<file path="config.mk">
export PLATFORM = ihp-sg13g2
export DESIGN_NAME = ofmap_output_controller
export DESIGN_NICKNAME = d
export VERILOG_FILES = /design/src/rtl/ofmap_output_controller.sv
export SDC_FILE = /design/constraint.sdc
export NUM_CORES = 1
export LEC_CHECK = 0
export BUFFER_PORTS_ARGS = -buffer_cell sg13g2_buf_2
export CAP_MARGIN = 20
export CORE_MARGIN = 20
export CORE_UTILIZATION = 30
export CTS_CLUSTER_SIZE = 4
export DETAILED_ROUTE_END_ITERATION = 8
export SETUP_SLACK_MARGIN = 0.2
export SLEW_MARGIN = 20
export SYNTH_ARGS = -nofsm -noshare
export SYNTH_HDL_FRONTEND = slang
export SYNTH_SLANG_ARGS = --single-unit
export TNS_END_PERCENT = 1
</file>
<file path="constraint.sdc">
create_clock -name clk -period 3.45 [get_ports clk]
set_input_delay 0.69 -clock clk [delete_from_list [all_inputs] [get_ports clk]]
set_output_delay 0.69 -clock clk [all_outputs]
set_load 0.02 [all_outputs]
</file>
<file path="src/rtl/ofmap_output_controller.sv">
// rtl/ofmap_output_controller.sv - drains one ofmap buffer bank and serializes each word into 16-bit elements
module ofmap_output_controller #(
  parameter int OC0             = 4,
  parameter int COUNTER_WID     = 16,
  parameter int CONFIG_WIDTH    = 32,
  parameter int BANK_ADDR_WIDTH = 32,
  parameter int READ_BANK_NUM   = 1
) (
  input  logic                       clk,
  input  logic                       rst_n,
  input  logic                       config_enable,
  input  logic [CONFIG_WIDTH-1:0]    config_data,
  output logic                       ren,
  output logic [BANK_ADDR_WIDTH-1:0] raddr,
  input  logic [16*OC0-1:0]          rdata,
  output logic [15:0]                output_dat,
  output logic                       output_vld,
  input  logic                       output_rdy,
  input  logic                       start_new_read_bank,
  input  logic                       ready_to_switch,
  output logic                       read_bank_done,
  output logic                       read_bank_ready_to_switch,
  output logic [COUNTER_WID-1:0]     read_bank_count
);

  localparam int WORD_W = 16 * OC0;
  localparam int CMP_W  = (CONFIG_WIDTH > BANK_ADDR_WIDTH) ? CONFIG_WIDTH : BANK_ADDR_WIDTH;

  typedef enum logic [2:0] {
    S_IDLE,
    S_READ,
    S_LOAD,
    S_SEND,
    S_DONE,
    S_WAIT
  } state_t;

  state_t                     state;
  logic [CONFIG_WIDTH-1:0]    words_per_bank;
  logic [BANK_ADDR_WIDTH-1:0] addr;
  logic [COUNTER_WID-1:0]     idx;
  logic [WORD_W-1:0]          shift_q;

  logic [CONFIG_WIDTH-1:0]    n_minus_1;
  logic [WORD_W-1:0]          shift_next;
  logic [COUNTER_WID-1:0]     count_next;
  logic                       last_elem;
  logic                       last_word;
  logic                       handshake;

  assign n_minus_1  = words_per_bank - CONFIG_WIDTH'(1);
  assign shift_next = shift_q >> 16;
  assign last_elem  = (idx == COUNTER_WID'(OC0 - 1));
  assign last_word  = (CMP_W'(addr) == CMP_W'(n_minus_1));
  assign handshake  = output_vld && output_rdy;
  assign count_next = (read_bank_count == COUNTER_WID'(READ_BANK_NUM)) ?
                      '0 : read_bank_count + COUNTER_WID'(1);

  // Outputs are registered: each branch sets the values seen in the next state.
  always_ff @(posedge clk) begin
    if (!rst_n) begin
      state                     <= S_IDLE;
      words_per_bank            <= '0;
      addr                      <= '0;
      idx                       <= '0;
      shift_q                   <= '0;
      ren                       <= 1'b0;
      raddr                     <= '0;
      output_dat                <= '0;
      output_vld                <= 1'b0;
      read_bank_done            <= 1'b0;
      read_bank_ready_to_switch <= 1'b0;
      read_bank_count           <= '0;
    end else begin
      ren            <= 1'b0;
      read_bank_done <= 1'b0;
      case (state)
        S_IDLE: begin
          if (config_enable) begin
            words_per_bank <= config_data;
          end
          if (start_new_read_bank) begin
            addr <= '0;
            if (words_per_bank == '0) begin
              read_bank_done            <= 1'b1;
              read_bank_ready_to_switch <= 1'b1;
              read_bank_count           <= count_next;
              state                     <= S_DONE;
            end else begin
              ren   <= 1'b1;
              raddr <= '0;
              state <= S_READ;
            end
          end
        end
        S_READ: begin
          state <= S_LOAD;
        end
        S_LOAD: begin
          shift_q    <= rdata;
          output_dat <= rdata[15:0];
          output_vld <= 1'b1;
          idx        <= '0;
          state      <= S_SEND;
        end
        S_SEND: begin
          if (handshake) begin
            if (!last_elem) begin
              idx        <= idx + COUNTER_WID'(1);
              shift_q    <= shift_next;
              output_dat <= shift_next[15:0];
            end else begin
              output_vld <= 1'b0;
              if (!last_word) begin
                addr  <= addr + BANK_ADDR_WIDTH'(1);
                raddr <= addr + BANK_ADDR_WIDTH'(1);
                ren   <= 1'b1;
                state <= S_READ;
              end else begin
                read_bank_done            <= 1'b1;
                read_bank_ready_to_switch <= 1'b1;
                read_bank_count           <= count_next;
                state                     <= S_DONE;
              end
            end
          end
        end
        S_DONE: begin
          // An early switch request is honoured here so the FSM never waits for a second one.
          if (ready_to_switch) begin
            read_bank_ready_to_switch <= 1'b0;
            state                     <= S_IDLE;
          end else begin
            state <= S_WAIT;
          end
        end
        S_WAIT: begin
          if (ready_to_switch) begin
            read_bank_ready_to_switch <= 1'b0;
            state                     <= S_IDLE;
          end
        end
        default: begin
          state <= S_IDLE;
        end
      endcase
    end
  end

endmodule

</file>
<file path="ihp-sg13g2_excerpts/config.mk">
# From ihp-sg13g2/config.mk (excerpt)
# A value set with ?= is a default, which the design's own settings replace.
export DONT_USE_CELLS += \
sg13g2_lgcp_1 \
sg13g2_sighold \
sg13g2_slgcp_1 \
sg13g2_dfrbp_2
export IO_PLACER_V ?= Metal2
export IO_PLACER_H ?= Metal3
export MIN_ROUTING_LAYER    ?= Metal2
export MAX_ROUTING_LAYER    ?= Metal5
</file>
<file path="ihp-sg13g2_excerpts/tech.lef">
# From ihp-sg13g2/lef/sg13g2_tech.lef (excerpt)
LAYER Metal2
  TYPE ROUTING ;
  DIRECTION VERTICAL ;
  PITCH 0.48 ;
  WIDTH 0.20 ;
END Metal2
LAYER Metal3
  TYPE ROUTING ;
  DIRECTION HORIZONTAL ;
  PITCH 0.42 ;
  WIDTH 0.20 ;
END Metal3
LAYER Metal4
  TYPE ROUTING ;
  DIRECTION VERTICAL ;
  PITCH 0.48 ;
  WIDTH 0.20 ;
END Metal4
LAYER Metal5
  TYPE ROUTING ;
  DIRECTION HORIZONTAL ;
  PITCH 0.42 ;
  WIDTH 0.20 ;
END Metal5
# From ihp-sg13g2/lef/sg13g2_stdcell.lef (excerpt)
SITE CoreSite
  CLASS CORE ;
  SIZE 0.48 BY 3.78 ;
END CoreSite
</file>
<file path="ihp-sg13g2_excerpts/setRC.tcl">
# From ihp-sg13g2/setRC.tcl (excerpt)
# Resistance in kohm and capacitance in pF, per um of wire. Final timing uses extracted values instead.
set_layer_rc -layer Metal2 -resistance 2.53519E-03 -capacitance 1.69121E-04
set_layer_rc -layer Metal3 -resistance 1.54329E-03 -capacitance 1.82832E-04
set_layer_rc -layer Metal4 -resistance 6.31424E-04 -capacitance 1.66454E-04
set_layer_rc -layer Metal5 -resistance 6.84051E-04 -capacitance 8.57431E-05
set_wire_rc -signal -resistance 2.07259E-03 -capacitance 1.73072E-04
set_wire_rc -clock -resistance 2.48603E-03 -capacitance 1.44812E-04
</file>
<file path="ihp-sg13g2_excerpts/cells.lib">
/* An excerpt, not the whole library; the values are those that the flow read. Cells: for some kinds
   of gate, the type with the most total area after synthesis of run 1. Some cells of the worst
   setup path after layout of run 1 are included. Some of that path's arcs have their delay table,
   with only the index points near the path's slews and loads. Where several tables fit an arc's
   edges, the slowest sets its delay; tables that set no delay on this path are left out. Other
   cells, attributes and tables are omitted. */
/* ihp-sg13g2/lib/sg13g2_stdcell_typ_1p20V_25C.lib */
library (sg13g2_stdcell_typ_1p20V_25C) {
  delay_model : table_lookup;
  capacitive_load_unit (1,pf);
  leakage_power_unit : "1pW";
  time_unit : "1ns";
  voltage_unit : "1V";
  nom_temperature : 25;
  nom_voltage : 1.2;
  operating_conditions (sg13g2_stdcell_typ_1p20V_25C) {
    process : 1;
    temperature : 25;
    voltage : 1.2;
  }
  lu_table_template (TIMING_DELAY_7x7ds1) {
    variable_1 : input_net_transition;
    variable_2 : total_output_net_capacitance;
  }
  cell (sg13g2_a21oi_1) {
    area : 9.072;
    cell_leakage_power : 114.477;
    pin (Y) {
      direction : "output";
      function : "!((A1*A2)+B1)";
    }
    pin (A1) {
      direction : "input";
      capacitance : 0.00301392;
      rise_capacitance : 0.00298592;
      fall_capacitance : 0.00304192;
    }
    pin (A2) {
      direction : "input";
      capacitance : 0.00304949;
      rise_capacitance : 0.00309582;
      fall_capacitance : 0.00300316;
    }
    pin (B1) {
      direction : "input";
      capacitance : 0.00287829;
      rise_capacitance : 0.0029488;
      fall_capacitance : 0.00280779;
    }
  }
  cell (sg13g2_a22oi_1) {
    area : 10.8486;
    pin (Y) {
      direction : "output";
      function : "!((A1*A2)+(B1*B2))";
      timing () {
        related_pin : "B1";
        timing_sense : negative_unate;
        timing_type : combinational;
        when : "(A1 * !A2)";
        cell_rise (TIMING_DELAY_7x7ds1) {
          index_1 ("0.0186, 0.0966");
          index_2 ("0.001, 0.0234, 0.039");
          values ( \
            "0.0570122, 0.189285, 0.279486", \
            "0.0875936, 0.225227, 0.315707" \
          );
        }
      }
    }
    pin (A1) {
      direction : "input";
      capacitance : 0.00310361;
      rise_capacitance : 0.00308057;
      fall_capacitance : 0.00312665;
    }
    pin (A2) {
      direction : "input";
      capacitance : 0.00309569;
      rise_capacitance : 0.00314706;
      fall_capacitance : 0.00304433;
    }
    pin (B1) {
      direction : "input";
      capacitance : 0.00303787;
      rise_capacitance : 0.00317505;
      fall_capacitance : 0.0029007;
    }
    pin (B2) {
      direction : "input";
      capacitance : 0.00301539;
      rise_capacitance : 0.00307879;
      fall_capacitance : 0.002952;
    }
  }
  cell (sg13g2_and4_1) {
    area : 14.5152;
    pin (X) {
      direction : "output";
      function : "(A*B*C*D)";
      timing () {
        related_pin : "A";
        timing_sense : positive_unate;
        timing_type : combinational;
        cell_rise (TIMING_DELAY_7x7ds1) {
          index_1 ("0.0966, 0.174, 0.3294");
          index_2 ("0.001, 0.0234");
          values ( \
            "0.14386, 0.227413", \
            "0.168425, 0.252895", \
            "0.205512, 0.291996" \
          );
        }
      }
    }
    pin (A) {
      direction : "input";
      capacitance : 0.00236977;
      rise_capacitance : 0.0023564;
      fall_capacitance : 0.00238314;
    }
    pin (B) {
      direction : "input";
      capacitance : 0.00249579;
      rise_capacitance : 0.00253026;
      fall_capacitance : 0.00246131;
    }
    pin (C) {
      direction : "input";
      capacitance : 0.00249119;
      rise_capacitance : 0.00253497;
      fall_capacitance : 0.00244741;
    }
    pin (D) {
      direction : "input";
      capacitance : 0.00249915;
      rise_capacitance : 0.00255237;
      fall_capacitance : 0.00244592;
    }
  }
  cell (sg13g2_buf_1) {
    area : 7.2576;
    cell_leakage_power : 110.317;
    pin (X) {
      direction : "output";
      function : "A";
    }
    pin (A) {
      direction : "input";
      capacitance : 0.00226339;
      rise_capacitance : 0.00229273;
      fall_capacitance : 0.00223405;
    }
  }
  cell (sg13g2_buf_8) {
    area : 23.5872;
    pin (X) {
      direction : "output";
      function : "A";
      timing () {
        related_pin : "A";
        timing_sense : positive_unate;
        timing_type : combinational;
        cell_rise (TIMING_DELAY_7x7ds1) {
          index_1 ("0.3294, 0.6408");
          index_2 ("0.001, 0.1872, 0.312");
          values ( \
            "0.153844, 0.234287, 0.277558", \
            "0.202884, 0.292883, 0.335451" \
          );
        }
      }
    }
    pin (A) {
      direction : "input";
      capacitance : 0.00856578;
      rise_capacitance : 0.00870885;
      fall_capacitance : 0.00842272;
    }
  }
  cell (sg13g2_dfrbpq_1) {
    area : 48.9888;
    cell_leakage_power : 510.516;
    pin (Q) {
      direction : "output";
      function : "IQ";
    }
    pin (CLK) {
      direction : "input";
      capacitance : 0.00276968;
      rise_capacitance : 0.00296935;
      fall_capacitance : 0.00253673;
    }
    pin (D) {
      direction : "input";
      capacitance : 0.00141962;
      rise_capacitance : 0.00140953;
      fall_capacitance : 0.00142972;
    }
    pin (RESET_B) {
      direction : "input";
      capacitance : 0.00508666;
      rise_capacitance : 0.00509659;
      fall_capacitance : 0.00507838;
    }
    ff (IQ,IQN) {
      clear : "RESET_B'";
      clocked_on : "CLK";
      next_state : "D";
    }
  }
  cell (sg13g2_nand2_1) {
    area : 7.2576;
    cell_leakage_power : 81.2456;
    pin (Y) {
      direction : "output";
      function : "!(A*B)";
    }
    pin (A) {
      direction : "input";
      capacitance : 0.00288593;
      rise_capacitance : 0.00292764;
      fall_capacitance : 0.00284422;
    }
    pin (B) {
      direction : "input";
      capacitance : 0.00297812;
      rise_capacitance : 0.00309603;
      fall_capacitance : 0.0028602;
    }
  }
  cell (sg13g2_nand3_1) {
    area : 9.072;
    pin (Y) {
      direction : "output";
      function : "!(A*B*C)";
      timing () {
        related_pin : "B";
        timing_sense : negative_unate;
        timing_type : combinational;
        cell_fall (TIMING_DELAY_7x7ds1) {
          index_1 ("0.0966, 0.174");
          index_2 ("0.001, 0.0234");
          values ( \
            "0.0793009, 0.223065", \
            "0.0964369, 0.254611" \
          );
        }
      }
    }
    pin (A) {
      direction : "input";
      capacitance : 0.00287977;
      rise_capacitance : 0.00291574;
      fall_capacitance : 0.0028438;
    }
    pin (B) {
      direction : "input";
      capacitance : 0.00300949;
      rise_capacitance : 0.00311491;
      fall_capacitance : 0.00290407;
    }
    pin (C) {
      direction : "input";
      capacitance : 0.00297917;
      rise_capacitance : 0.00310025;
      fall_capacitance : 0.00285809;
    }
  }
  cell (sg13g2_nor4_2) {
    area : 21.7728;
    pin (Y) {
      direction : "output";
      function : "!(A+B+C+D)";
      timing () {
        related_pin : "A";
        timing_sense : negative_unate;
        timing_type : combinational;
        cell_rise (TIMING_DELAY_7x7ds1) {
          index_1 ("0.0186, 0.0966, 0.174");
          index_2 ("0.001, 0.0468, 0.078");
          values ( \
            "0.111204, 0.386114, 0.570494", \
            "0.13666, 0.41212, 0.597162", \
            "0.153314, 0.431654, 0.616906" \
          );
        }
      }
    }
    pin (A) {
      direction : "input";
      capacitance : 0.00575888;
      rise_capacitance : 0.00569235;
      fall_capacitance : 0.0058254;
    }
    pin (B) {
      direction : "input";
      capacitance : 0.00571716;
      rise_capacitance : 0.00569981;
      fall_capacitance : 0.0057345;
    }
    pin (C) {
      direction : "input";
      capacitance : 0.00567206;
      rise_capacitance : 0.00570015;
      fall_capacitance : 0.00564397;
    }
    pin (D) {
      direction : "input";
      capacitance : 0.00553397;
      rise_capacitance : 0.00571868;
      fall_capacitance : 0.00534926;
    }
  }
}
</file>
== After elaboration in Yosys (flattened, before gate mapping) ==
Index checks and enable logic that the tools add are counted.

* Word-level logic and storage cells: 103
* Flip-flop bits (word level): 215
* Output and inout port bits: 68
* Memories kept: 0
* Bits in writable memories: 0
* Bits in latches: 0
* ROM bits: 0

* $add $sub $neg: 4
* Reductions and logical operators: 15
* Bitwise gates (word level): 0
* Equal/unequal tests: 18
* Order comparisons: 0
* Shift-type cells: 0
* $mul: 0
* Divide/modulo/power cells: 0
* Mux-type cells: 54

{| class="wikitable"
|+ Operators with widths
! kind !! count
|-
| two-way mux 32 bit || 6
|-
| two-way mux 16 bit || 10
|-
| two-way mux 64 bit || 2
|-
| case mux 32 bit (2 select lines) || 2
|-
| case mux 64 bit (2 select lines) || 1
|-
| case mux 16 bit (2 select lines) || 3
|-
| adder 16 x 1 -> 16 bit, second input constant || 2
|-
| adder 32 x 1 -> 32 bit, second input constant || 1
|-
| == test 32 bit || 1
|-
| logical NOT 32 bit || 1
|-
| subtractor 32 x 1 -> 32 bit, second input constant || 1
|-
| two-way mux 3 bit || 7
|-
| two-way mux 1 bit || 18
|-
| inequality test 2 bit, second input constant || 9
|-
| case mux 3 bit (6 select lines) || 1
|-
| == test 16 x 1 -> 1 bit, second input constant || 1
|-
| == test 16 x 2 -> 1 bit, second input constant || 1
|-
| AND reduction 6 bit || 2
|-
| AND reduction 7 bit || 1
|-
| == test 3 x 2 -> 1 bit, second input constant || 2
|-
| == test 3 bit, second input constant || 2
|-
| case mux 1 bit (2 select lines) || 3
|-
| AND reduction 3 bit || 2
|-
| AND reduction 5 bit || 1
|-
| 10 further kinds || 11
|}

== Logic depth before layout (Yosys ltp) ==
Gate-level depths: netlist of run 1.

* Depth in word-level cells: 6
* Gate-level depth with buffers: 14
* Gate-level depth less buffers: 9

== Worst setup path before layout of run 1 ==
OpenSTA, ideal clock, no wires.

* Kind: register -> register
* Start: register words_per_bank[5]
* End: register read_bank_count[10]
* Buffers on the path: 4
* Stages on the path, launching flop included: 14
* Period minus slack after synthesis: 2.134 ns
* Required time: 3.328 ns
* Slack: 1.316 ns
* Data arrival time: 2.012 ns
* Library setup time: 0.122 ns
* Path through: dfrbpq_1 > buf_8 > or4_1 > or4_1 > buf_4 > or3_1 > mux2_1 > and2_1 > nor4_1 > nand4_1 > buf_2 > buf_8 > a21oi_1 > mux2_1

* Longest elaborated chain between the ends: 4
* Elaborated cells between the ends (all ways): 6
* Those cells by class: add/sub: 1; eq/ne: 3; reduce/logical: 2

{| class="wikitable"
|+ Ends and longest elaborated chain
! item !! RTL line !! RTL
|-
| start: declaration || 39 || <nowiki>logic [CONFIG_WIDTH-1:0] words_per_bank;</nowiki>
|-
| start signal: assignment || 80 || <nowiki>words_per_bank <= config_data;</nowiki>
|-
| subtractor 32 x 1 -> 32 bit || 51 || <nowiki>assign n_minus_1 = words_per_bank - CONFIG_WIDTH'(1);</nowiki>
|-
| == test 32 bit || 54 || <nowiki>assign last_word = (CMP_W'(addr) == CMP_W'(n_minus_1));</nowiki>
|-
| inequality test 2 bit (no line) || - ||
|-
| AND reduction 6 bit (no line) * || - ||
|-
| end signal: assignment || 87 || <nowiki>read_bank_count <= count_next;</nowiki>
|-
| end signal: assignment || 122 || <nowiki>read_bank_count <= count_next;</nowiki>
|-
| end: declaration || 23 || <nowiki>output logic [COUNTER_WID-1:0] read_bank_count</nowiki>
|}

Mark *: on every way between the ends. The rest lies on a longest branch, timed or not.
A chain may end at the register's enable or synchronous reset.

== Worst setup path in the final report of run 1 ==
* Start: register words_per_bank[0]
* End: register raddr[27]

* Longest elaborated chain between the ends: 4
* Elaborated cells between the ends (all ways): 6
* Those cells by class: add/sub: 1; eq/ne: 3; reduce/logical: 2

{| class="wikitable"
|+ Ends and longest elaborated chain
! item !! RTL line !! RTL
|-
| subtractor 32 x 1 -> 32 bit || 51 ||
|-
| == test 32 bit || 54 ||
|-
| inequality test 2 bit (no line) || - ||
|-
| AND reduction 6 bit (no line) * || - ||
|-
| end signal: assignment || 116 || <nowiki>raddr <= addr + BANK_ADDR_WIDTH'(1);</nowiki>
|-
| end: declaration || 14 || <nowiki>output logic [BANK_ADDR_WIDTH-1:0] raddr,</nowiki>
|}

Marked as above.

== Cells and area after synthesis of run 1, for the excerpt's cell types ==
{| class="wikitable"
|+ Instances and area
! cell !! count !! total area (sq um)
|-
| dfrbpq_1 || 199 || 9748.8
|-
| a21oi_1 || 144 || 1306.4
|-
| nand2_1 || 153 || 1110.4
|-
| buf_1 || 142 || 1030.6
|-
| a22oi_1 || 87 || 943.8
|-
| nand3_1 || 93 || 843.7
|-
| buf_8 || 9 || 212.3
|-
| and4_1 || 9 || 130.6
|-
| nor4_2 || 3 || 65.3
|-
| types not in the excerpt (25) || 562 || 5800.6
|-
| all cells || 1401 || 21192.5
|}

== Slew, load and delay along the final worst setup path of run 1 ==
Extracted parasitics: loads include the wires, and delays are computed at the effective capacitance, not at the whole load.

* Kind: register -> register
* Launch clock arrival: 0.3744 ns

{| class="wikitable"
|+ Arc by arc
! cell !! arc !! edge in and out !! wire delay to the input (ns) !! input slew (ns) !! output load (pF) !! cell delay (ns) !! output arrival (ns)
|-
| dfrbpq_1 || CLK -> Q || rise -> fall || 0.0000 || 0.0280 || 0.0244 || 0.2158 || 0.5902
|-
| nor4_2 || A -> Y || fall -> rise || 0.0004 || 0.0808 || 0.0156 || 0.2192 || 0.8097
|-
| buf_1 || A -> X || rise -> rise || 0.0000 || 0.1868 || 0.0345 || 0.2040 || 1.0138
|-
| and4_1 || A -> X || rise -> rise || 0.0009 || 0.1469 || 0.0078 || 0.1852 || 1.1999
|-
| buf_1 || A -> X || rise -> rise || 0.0001 || 0.0599 || 0.0312 || 0.1547 || 1.3546
|-
| nand3_1 || A -> Y || rise -> fall || 0.0007 || 0.1329 || 0.0044 || 0.1005 || 1.4559
|-
| a22oi_1 || B1 -> Y || fall -> rise || 0.0000 || 0.0773 || 0.0109 || 0.1404 || 1.5963
|-
| and4_1 || A -> X || rise -> rise || 0.0002 || 0.1304 || 0.0093 || 0.1858 || 1.7822
|-
| nand4_1 || D -> Y || rise -> fall || 0.0001 || 0.0623 || 0.0320 || 0.3442 || 2.1265
|-
| o21ai_1 || A1 -> Y || fall -> rise || 0.0009 || 0.3733 || 0.0441 || 0.4963 || 2.6237
|-
| buf_8 || A -> X || rise -> rise || 0.0011 || 0.4699 || 0.0374 || 0.1924 || 2.8172
|-
| buf_1 || A -> X || rise -> rise || 0.0009 || 0.0496 || 0.0257 || 0.1350 || 2.9531
|-
| nand3_1 || B -> Y || rise -> fall || 0.0002 || 0.1107 || 0.0067 || 0.1194 || 3.0727
|-
| a21oi_1 || A1 -> Y || fall -> rise || 0.0001 || 0.0857 || 0.0032 || 0.0824 || 3.1552
|}

* Data arrival time: 3.1552 ns
* Required time: 3.7014 ns
* Slack: 0.5461 ns

==> run_results.csv, run 1 <==
group,metric,value,unit
sta,fmax,344,MHz
cells_and_area,antenna_cells,0,
global_route,antenna_found_initial,0,
synth,ys_types,34,
die,core.rowCount,69,
die,io_pins,170,
sta,hold_viol_final,0,
clocking,cts_sinks,199,
power,cellPowerDensity,248,mW/mm^2
place,dp_cells,1729,
worst_setup_path,start_kind,"flip-flop",
cells_and_area,final_cell_mix,"dfrbpq_1, tiehi, buf_2",
worst_hold_path,hold_path.class,"reg -> reg",
cells_and_area,area.growth.synth_to_final,19.2,%
global_route,gr-total-overflow,0,
synth,yosysTopAreaCell,"dfrbpq_1",
worst_setup_path,worstSetupPathType,"reg -> reg",
cells_and_area,nFillCells,4497,
clocking,cts_resized,0,
worst_setup_path,worst_path_largest_cell_delay,500,ps
drt,wl,48.3,mm
clocking,path_clk_slew,30,ps
clocking,cts_buffers,49,
worst_setup_path,reg2reg_from,"words_per_bank[0]",
drt,dr_total_vias,10549,
cells_and_area,drive_gt1_frac,0.131,
global_route,track_usage,0.0671,
cells_and_area,layout.nets,1882,
sta,fin_crit_sh,0.842,
power,p_leak,2850,nW
job,drv_cap,0,
synth,synthTopCellsByArea,"dfrbpq_1, a21oi_1, nand2_1",
drt,avgRoutedWirePerCell,27.0,microns
worst_setup_path,cp_slowest_cell,"o21ai_1",
die,core-area,0.0692,sq mm
synth,synth-seq-area-share,0.460,
drt,wl_metal3,22.5,mm
synth,synth_top_area_frac,0.460,
sta,rsz0062_at_grt,"no",
clocking,cts-hold-fix-buffers,0,
global_route,grt_max_degree,17,
sta,finalSetupTns,0,ps
die,start_util,0.306,
cells_and_area,fin_cells,1785,
sta,period_needed,2900,ps
die,n_tap_cell,0,
worst_setup_path,cp.arrival,3160,ps
power,total_power,6.25,mW
power,max-vdd-ir-drop,0.00504,V
worst_setup_path,crit_required,3700,ps
synth,avgSynthCellArea,15.1,sq um
outcome,violations,"fanout limit",
die,die_w,306,microns
drt,wl_metal2,24.7,mm
clocking,cts_tree,"done",
clocking,cts_buffer_depth,3,
outcome,status,"finished, violations left",
global_route,grt_pass1_vias,10807,
synth,syn_inst,1401,
worst_setup_path,startpoint,"words_per_bank[0]",
worst_setup_path,cp_max_fo,8,
place,routabilityCongestion,0.522,
sta,slew_violations,0,
drt,wl_metal4,1.07,mm
worst_setup_path,endpoint_kind,"flip-flop",
drt,drc,0,
sta,maxSlewHeadroom,0.764,
sta,setup-violations-final,0,
clocking,clock-root-buffer,"buf_8",
drt,final_antenna_net_count,0,
sta,worst_clock_skew,12.0,ps
clocking,cts_max_level,5,
clocking,postCtsSetupBuffers,0,
place,dp_hpwl,38.7,mm
sta,drv_fanout,1,
drt,viasPerCell,5.91,
clocking,insertion_delay,390,ps
worst_setup_path,crit_top_cell,"buf_1",
synth,ys.flop_type,"dfrbpq_1",
die,die_area,0.0935,sq mm
global_route,grt_pass1_wl,74.2,mm
sta,worst_pin_slew,592,ps
synth,syn_area,0.0212,sq mm
place,port-buffer-count,169,
die,die_h,306,microns
synth,yosys_register_bits,199,
drt,first_pass_iters,4,
synth,yosysWarnings,1,
worst_setup_path,crit_chain,"nor4_2 > buf_1 > and4_1 > buf_1 > nand3_1 > a22oi_1 > and4_1 > nand4_1 > o21ai_1 > buf_8 > buf_1 > nand3_1 > a21oi_1",
drt,detail_route.iter0.violations,617,
worst_hold_path,min_from,"output_dat[9]",
==> final cells by class <==
class,instances,area (sq um),area share
clock buffer,49,1500,0.0595
clock inverter,7,38.1,0.00151
inverter,32,174,0.00690
multi-input combinational,1005,9880,0.391
sequential,199,9750,0.386
tie,199,1440,0.0572
timing repair buffer,294,2470,0.0978
==> cells by family (layout without fill, tap and decap cells) <==
| kind of cell | count (synthesis) | in the layout | synth area share |
|---|---|---|---|
| mux | 25 | 25 | 0.0223 |
| compound gates | 320 | 320 | 0.149 |
| simple gates | 590 | 590 | 0.247 |
| xor+xnor | 70 | 70 | 0.0479 |
| flops | 199 | 199 | 0.460 |
| buf+inv | 196 | 382 | 0.0735 |
| other cells | 1 | 199 | 0.000342 |
==> critical path, delay by kind of cell, from the launching register on <==
family          cells  cell delay, ps
simple gates        6            1160
flops               1             220
buf+inv             4             680
compound gates      3             720
==> final timing paths <==
kind,endpoint,slack (ps),cells after the start
setup reg to reg,raddr[27],550,13
hold reg to reg,output_dat[9],300,2
setup / recovery,raddr[27],550,13
hold / removal,output_dat[9],300,2
==> stage by stage <==
| step | hold WS [ps] | cell area [sq um] | util | setup slack [ps] |
|---|---|---|---|---|
| 2_1_floorplan | 276 | 22600 | - | 1320 |
| 3_3_place_gp | 285 | 23700 | 0.343 | 724 |
| 3_5_place_dp | 291 | 23700 | 0.343 | 625 |
| 4_1_cts | 299 | 25300 | 0.365 | 641 |
| 5_1_grt | 312 | 25300 | 0.365 | 394 |
| 6_report | 295 | 25300 | 0.365 | 546 |
==> sequential cells by signal, indices dropped and copies added (netlist names) <==
signal,flops
words_per_bank,32
shift_q,49
output_vld,1
output_dat,15
state,3
idx,16
read_bank_done,1
raddr,32
read_bank_count,16
ren,1
read_bank_ready_to_switch,1
addr,32
==> Yosys cell counts, types with 9 or more instances <==
cell        n
and3_1     11
inv_1      32
mux2_1     24
dfrbpq_1  199
nand2_1   153
a21oi_1   144
o21ai_1    70
a22oi_1    87
buf_1     142
buf_2       9
xor2_1     32
nand4_1    27
and2_1     38
nor4_1     30
and4_1      9
or3_1      11
nor3_1     30
nand2b_1   14
or2_1      12
nor2_1    119
nand3b_1   18
xnor2_1    38
nand3_1    93
buf_8       9
nor2b_1    14
==> where the power goes <==
group          internal (mW)  total (mW)  switching, mW
logic                  0.292       0.781          0.489
clock network           1.38        2.11          0.723
registers               3.29        3.36         0.0683
==> routing by layer <==
layer / track usage / part of all wire / vias to the layer above
Metal1: - / - / 5573
Metal2: 0.160 / 0.51 / 4767
Metal3: 0.113 / 0.47 / 209
Metal4: 0.000320 / 0.022 / 0
Metal5: 0 / 0 / -
(Power assumes the default switching activity.)
==> inputs of run 2 (changes only) <==
clock period = 2.65 ns   (was 3.45 ns; I/O delays follow)
==> run 2 against run 1 <==
The flow still finishes with violations (fanout limit). Sequential cell count did not move. Clock skew fell by 2.1 ps. Clock power rose by 30%. Critical path depth did not move. Wire length fell by 0.23%. Die area did not move. Critical endpoint is now read_bank_count[10]. Largest power group unchanged.
==> run_results.csv, run 2 (synthesis gave the netlist of run 1 again) <==
group,metric,value,unit
worst_setup_path,start_kind,"flip-flop",
sta,worst_pin_slew,405,ps
sta,maxSlewHeadroom,0.839,
die,start_util,0.306,
sta,fin_crit_sh,0.893,
drt,dr_total_vias,10696,
drt,avgRoutedWirePerCell,26.5,microns
outcome,violations,"fanout limit",
sta,rsz0062_at_grt,"yes",
worst_setup_path,crit_chain,"or4_1 > or4_1 > buf_1 > or4_1 > nand4_1 > nand2b_1 > nor4_1 > buf_2 > nand4_1 > buf_2 > buf_2 > a21oi_1 > mux2_1",
cells_and_area,final_cell_mix,"tiehi, dfrbpq_1, buf_2",
cells_and_area,nFillCells,4483,
worst_setup_path,endpoint_kind,"flip-flop",
clocking,path_clk_slew,30,ps
cells_and_area,regMostFlops,"shift_q",
place,dp_hpwl,38.8,mm
place,routabilityCongestion,0.526,
sta,finalSetupTns,0,ps
worst_setup_path,cp_slowest_cell,"or4_1",
place,port-buffer-count,169,
cells_and_area,area.growth.synth_to_final,21.1,%
cells_and_area,layout.nets,1916,
die,die_area,0.0935,sq mm
die,die_h,306,microns
global_route,grt_pass1_vias,11098,
die,die_w,306,microns
cells_and_area,largest_reg_flops,49,
sta,drv_fanout,1,
power,cellPowerDensity,319,mW/mm^2
die,core-area,0.0692,sq mm
sta,period_needed,2370,ps
drt,viasPerCell,5.88,
clocking,cts_sinks,199,
worst_setup_path,cp.arrival,2630,ps
drt,wl,48.1,mm
die,core.rowCount,69,
power,max-vdd-ir-drop,0.00585,V
sta,fmax,422,MHz
worst_setup_path,worst_path_largest_cell_delay,290,ps
cells_and_area,regArea,0.00975,sq mm
sta,slew_violations,0,
clocking,cts_buffers,49,
drt,first_pass_iters,4,
sta,setup-violations-final,0,
cells_and_area,multi_input_area,0.00993,sq mm
worst_setup_path,worstSetupPathType,"reg -> reg",
global_route,grt_pass1_wl,74.3,mm
clocking,cts_tree,"done",
cells_and_area,antenna_cells,0,
sta,worst_clock_skew,9.88,ps
global_route,grt_max_degree,17,
global_route,gr-total-overflow,0,
die,n_tap_cell,0,
worst_hold_path,hold_path.class,"reg -> reg",
cells_and_area,layout_commonest_cell,"tiehi",
sta,whs,294,ps
clocking,clock-root-buffer,"buf_8",
clocking,insertion_delay,380,ps
drt,final_antenna_net_count,0,
clocking,cts_buffer_depth,3,
worst_setup_path,crit_required,2910,ps
job,drv_cap,0,
clocking,cts_max_level,5,
cells_and_area,drive_gt1_frac,0.146,
drt,drc,0,
sta,hold_viol_final,0,
outcome,status,"finished, violations left",
global_route,antenna_found_initial,0,
die,io_pins,170,
power,p_leak,2820,nW
global_route,track_usage,0.0669,
worst_setup_path,cp_max_fo,7,
drt,detail_route.iter0.violations,486,
==> run 2: metal layers <==
layer | share of wire | vias to the layer above | global-route usage | wire length [microns]
Metal1 | - | 5644 | - | -
Metal2 | 0.51 | 4836 | 0.158 | 24400
Metal3 | 0.47 | 216 | 0.113 | 22400
Metal4 | 0.027 | 0 | 0.000137 | 1280
Metal5 | 0 | - | 0 | 0
==> run 2: final cells by class <==
| type | instances | area share |
|---|---|---|
| multi-input combinational | 1005 | 0.387 |
| sequential | 199 | 0.380 |
| timing repair buffer | 328 | 0.110 |
| clock buffer | 49 | 0.0586 |
| tie | 199 | 0.0563 |
| inverter | 32 | 0.00679 |
| clock inverter | 7 | 0.00148 |
==> run 2: path summary, 6_finish.rpt <==
kind | startpoint | to | slack (ps) | depth (start not counted)
worst max-delay path | words_per_bank[18] | read_bank_count[10] | 280 | 13
worst min register to register | output_dat[7] | output_dat[7] | 290 | 2
worst max register to register | words_per_bank[18] | read_bank_count[10] | 280 | 13
worst min-delay path | output_dat[7] | output_dat[7] | 290 | 2
==> run 2: through the flow <==
stage,util,power (mW),worst slack (ps),instance area [sq um],instances
floorplan,-,5.12,516,22600,1599
CTS,0.369,8.19,206,25500,1808
global route,0.371,8.49,154,25700,1819
global placement,0.346,5.41,262,24000,1751
finish,0.371,8.19,283,25700,1819
detailed placement,0.346,5.44,130,24000,1751
==> run 2: critical path, delay by kind of cell (launching register included) <==
family | cells | cell delay, ps
simple gates | 7 | 1210
compound gates | 1 | 120
flops | 1 | 210
buf+inv | 4 | 540
mux | 1 | 180
==> run 2: repair_timing <==
| item | in CTS | in global routing |
|---|---|---|
| setup buffers | 1 | 11 |
| hold buffers | 0 | 0 |
| pin swaps | 2 | 12 |
| endpoints found under the hold margin | 0 | 0 |
| endpoints found under the setup margin | 25 | 77 |
| gates resized for setup | 2 | 14 |
==> run 2: report_power, final <==
part           total [mW]  switching, mW  internal, mW
sequential           4.38         0.0869          4.29
clock                2.74          0.937          1.80
combinational        1.07          0.659         0.412
total                8.19           1.68          6.50
==> inputs of run 3 (changes only) <==
CORE_ASPECT_RATIO = 1.25   (was default)
==> run 3 against run 2 <==
The run still ends with fanout limit unresolved. Register-to-register slack gained 20 ps. Sequential share of layout area decreased by 0.90 points. Cell count is 0.60% lower. Combinational power about the same. Critical path type unchanged.
==> run_results.csv, run 3 (synthesis gave the netlist of run 1 again) <==
group,metric,value,unit
cells_and_area,area.growth.synth_to_final,24.0,%
drt,wl,48.6,mm
worst_setup_path,start_kind,"flip-flop",
sta,rsz0062_at_grt,"yes",
worst_hold_path,hold_path.class,"reg -> reg",
clocking,clock-root-buffer,"buf_16",
cells_and_area,fin_cells,1808,
die,io_pins,170,
global_route,gr-total-overflow,0,
sta,finalSetupTns,0,ps
outcome,violations,"fanout limit",
cells_and_area,final_cell_mix,"dfrbpq_1, tiehi, buf_2",
sta,maxSlewHeadroom,0.744,
clocking,insertion_delay,290,ps
power,max-vdd-ir-drop,0.0120,V
global_route,grt_max_degree,17,
sta,slew_violations,0,
place,post-place-ws,229,ps
cells_and_area,antenna_cells,0,
cells_and_area,final_util,0.381,
clocking,cts_sinks,199,
sta,worst_pin_slew,641,ps
cells_and_area,largest_reg_flops,49,
clocking,cts_max_level,5,
place,post_dp_cell_area,0.0239,sq mm
cells_and_area,final_cell_area,0.0263,sq mm
worst_setup_path,reg2reg_from,"words_per_bank[18]",
place,routabilityCongestion,0.531,
die,die_area,0.0937,sq mm
sta,setup-violations-final,0,
power,total_power,9.23,mW
worst_setup_path,cp.arrival,2500,ps
drt,viasPerCell,5.91,
sta,setup_slack,305,ps
global_route,grt_pass1_vias,10767,
die,start_util,0.307,
die,die_h,337,microns
cells_and_area,regMostFlops,"shift_q",
drt,dr_total_vias,10680,
worst_setup_path,worstSetupPathType,"reg -> reg",
global_route,grt_pass1_wl,74.0,mm
worst_setup_path,cp_max_fo,8,
power,p_leak,2790,nW
sta,period_needed,2350,ps
sta,fin_crit_sh,0.885,
sta,fmax,426,MHz
drt,first_pass_iters,4,
sta,worst_clock_skew,7.65,ps
outcome,status,"finished, violations left",
worst_setup_path,startpoint,"words_per_bank[18]",
drt,avgRoutedWirePerCell,26.9,microns
die,core.rowCount,77,
sta,whs,292,ps
drt,detail_route.iter0.violations,564,
worst_setup_path,crit_required,2810,ps
global_route,antenna_found_initial,0,
job,drv_cap,0,
die,n_tap_cell,0,
clocking,cts_buffers,49,
sta,hold_viol_final,0,
drt,drc,0,
place,dp_cells,1748,
place,port-buffer-count,169,
clocking,cts_buffer_depth,3,
worst_hold_path,min_from,"raddr[0]",
clocking,path_clk_slew,20,ps
drt,final_antenna_net_count,0,
global_route,track_usage,0.0676,
sta,drv_fanout,1,
cells_and_area,layout.nets,1905,
die,die_w,278,microns
die,core-area,0.0690,sq mm
power,cellPowerDensity,351,mW/mm^2
place,dp_hpwl,39.0,mm
worst_setup_path,endpoint_kind,"flip-flop",
cells_and_area,drive_gt1_frac,0.140,
clocking,cts_tree,"done",
==> run 3: power breakdown <==
group          internal (mW)  switching (mW)
sequential              4.30          0.0846
clock                   2.69            1.11
combinational          0.394           0.656
total                   7.38            1.85
==> run 3: repair_timing <==
item / 4_1_cts / 5_1_grt
endpoints found under the setup margin: 1 / 66
pin swaps: 0 / 6
hold buffers: 0 / 0
hold endpoints to repair: 0 / 0
setup buffers: 0 / 4
resized for setup: 1 / 14
==> run 3: worst paths after layout <==
path,to,slack (ps),cells after the start
max,addr[4],300,11
min,raddr[0],290,2
max reg2reg,addr[4],300,11
min reg2reg,raddr[0],290,2
==> run 3: routing by layer <==
layer   up-vias  track usage  wire length [microns]
Metal3      214        0.112                  22400
Metal5        -            0                      0
Metal2     4836        0.163                  25200
Metal4        0     0.000600                   1000
Metal1     5630            -                      -
==> run 3: area by class of cell <==
cell class | count | area, sq um
Multi-Input combinational cell | 1005 | 9930
Sequential cell | 199 | 9750
Clock buffer | 49 | 2220
Fill cell | 4424 | 42700
Timing Repair Buffer | 317 | 2720
Clock inverter | 7 | 38.1
Inverter | 32 | 174
Tie cell | 199 | 1440
==> run 3: critical path: stages, from the launching register on <==
cell and delay, ps:
dfrbpq_1 210, or4_1 290, or4_1 300, or3_1 190, mux2_1 150, a221oi_1 190
nand4_1 170, o21ai_1 190, buf_4 180, buf_2 130, a22oi_1 100, o21ai_1 120
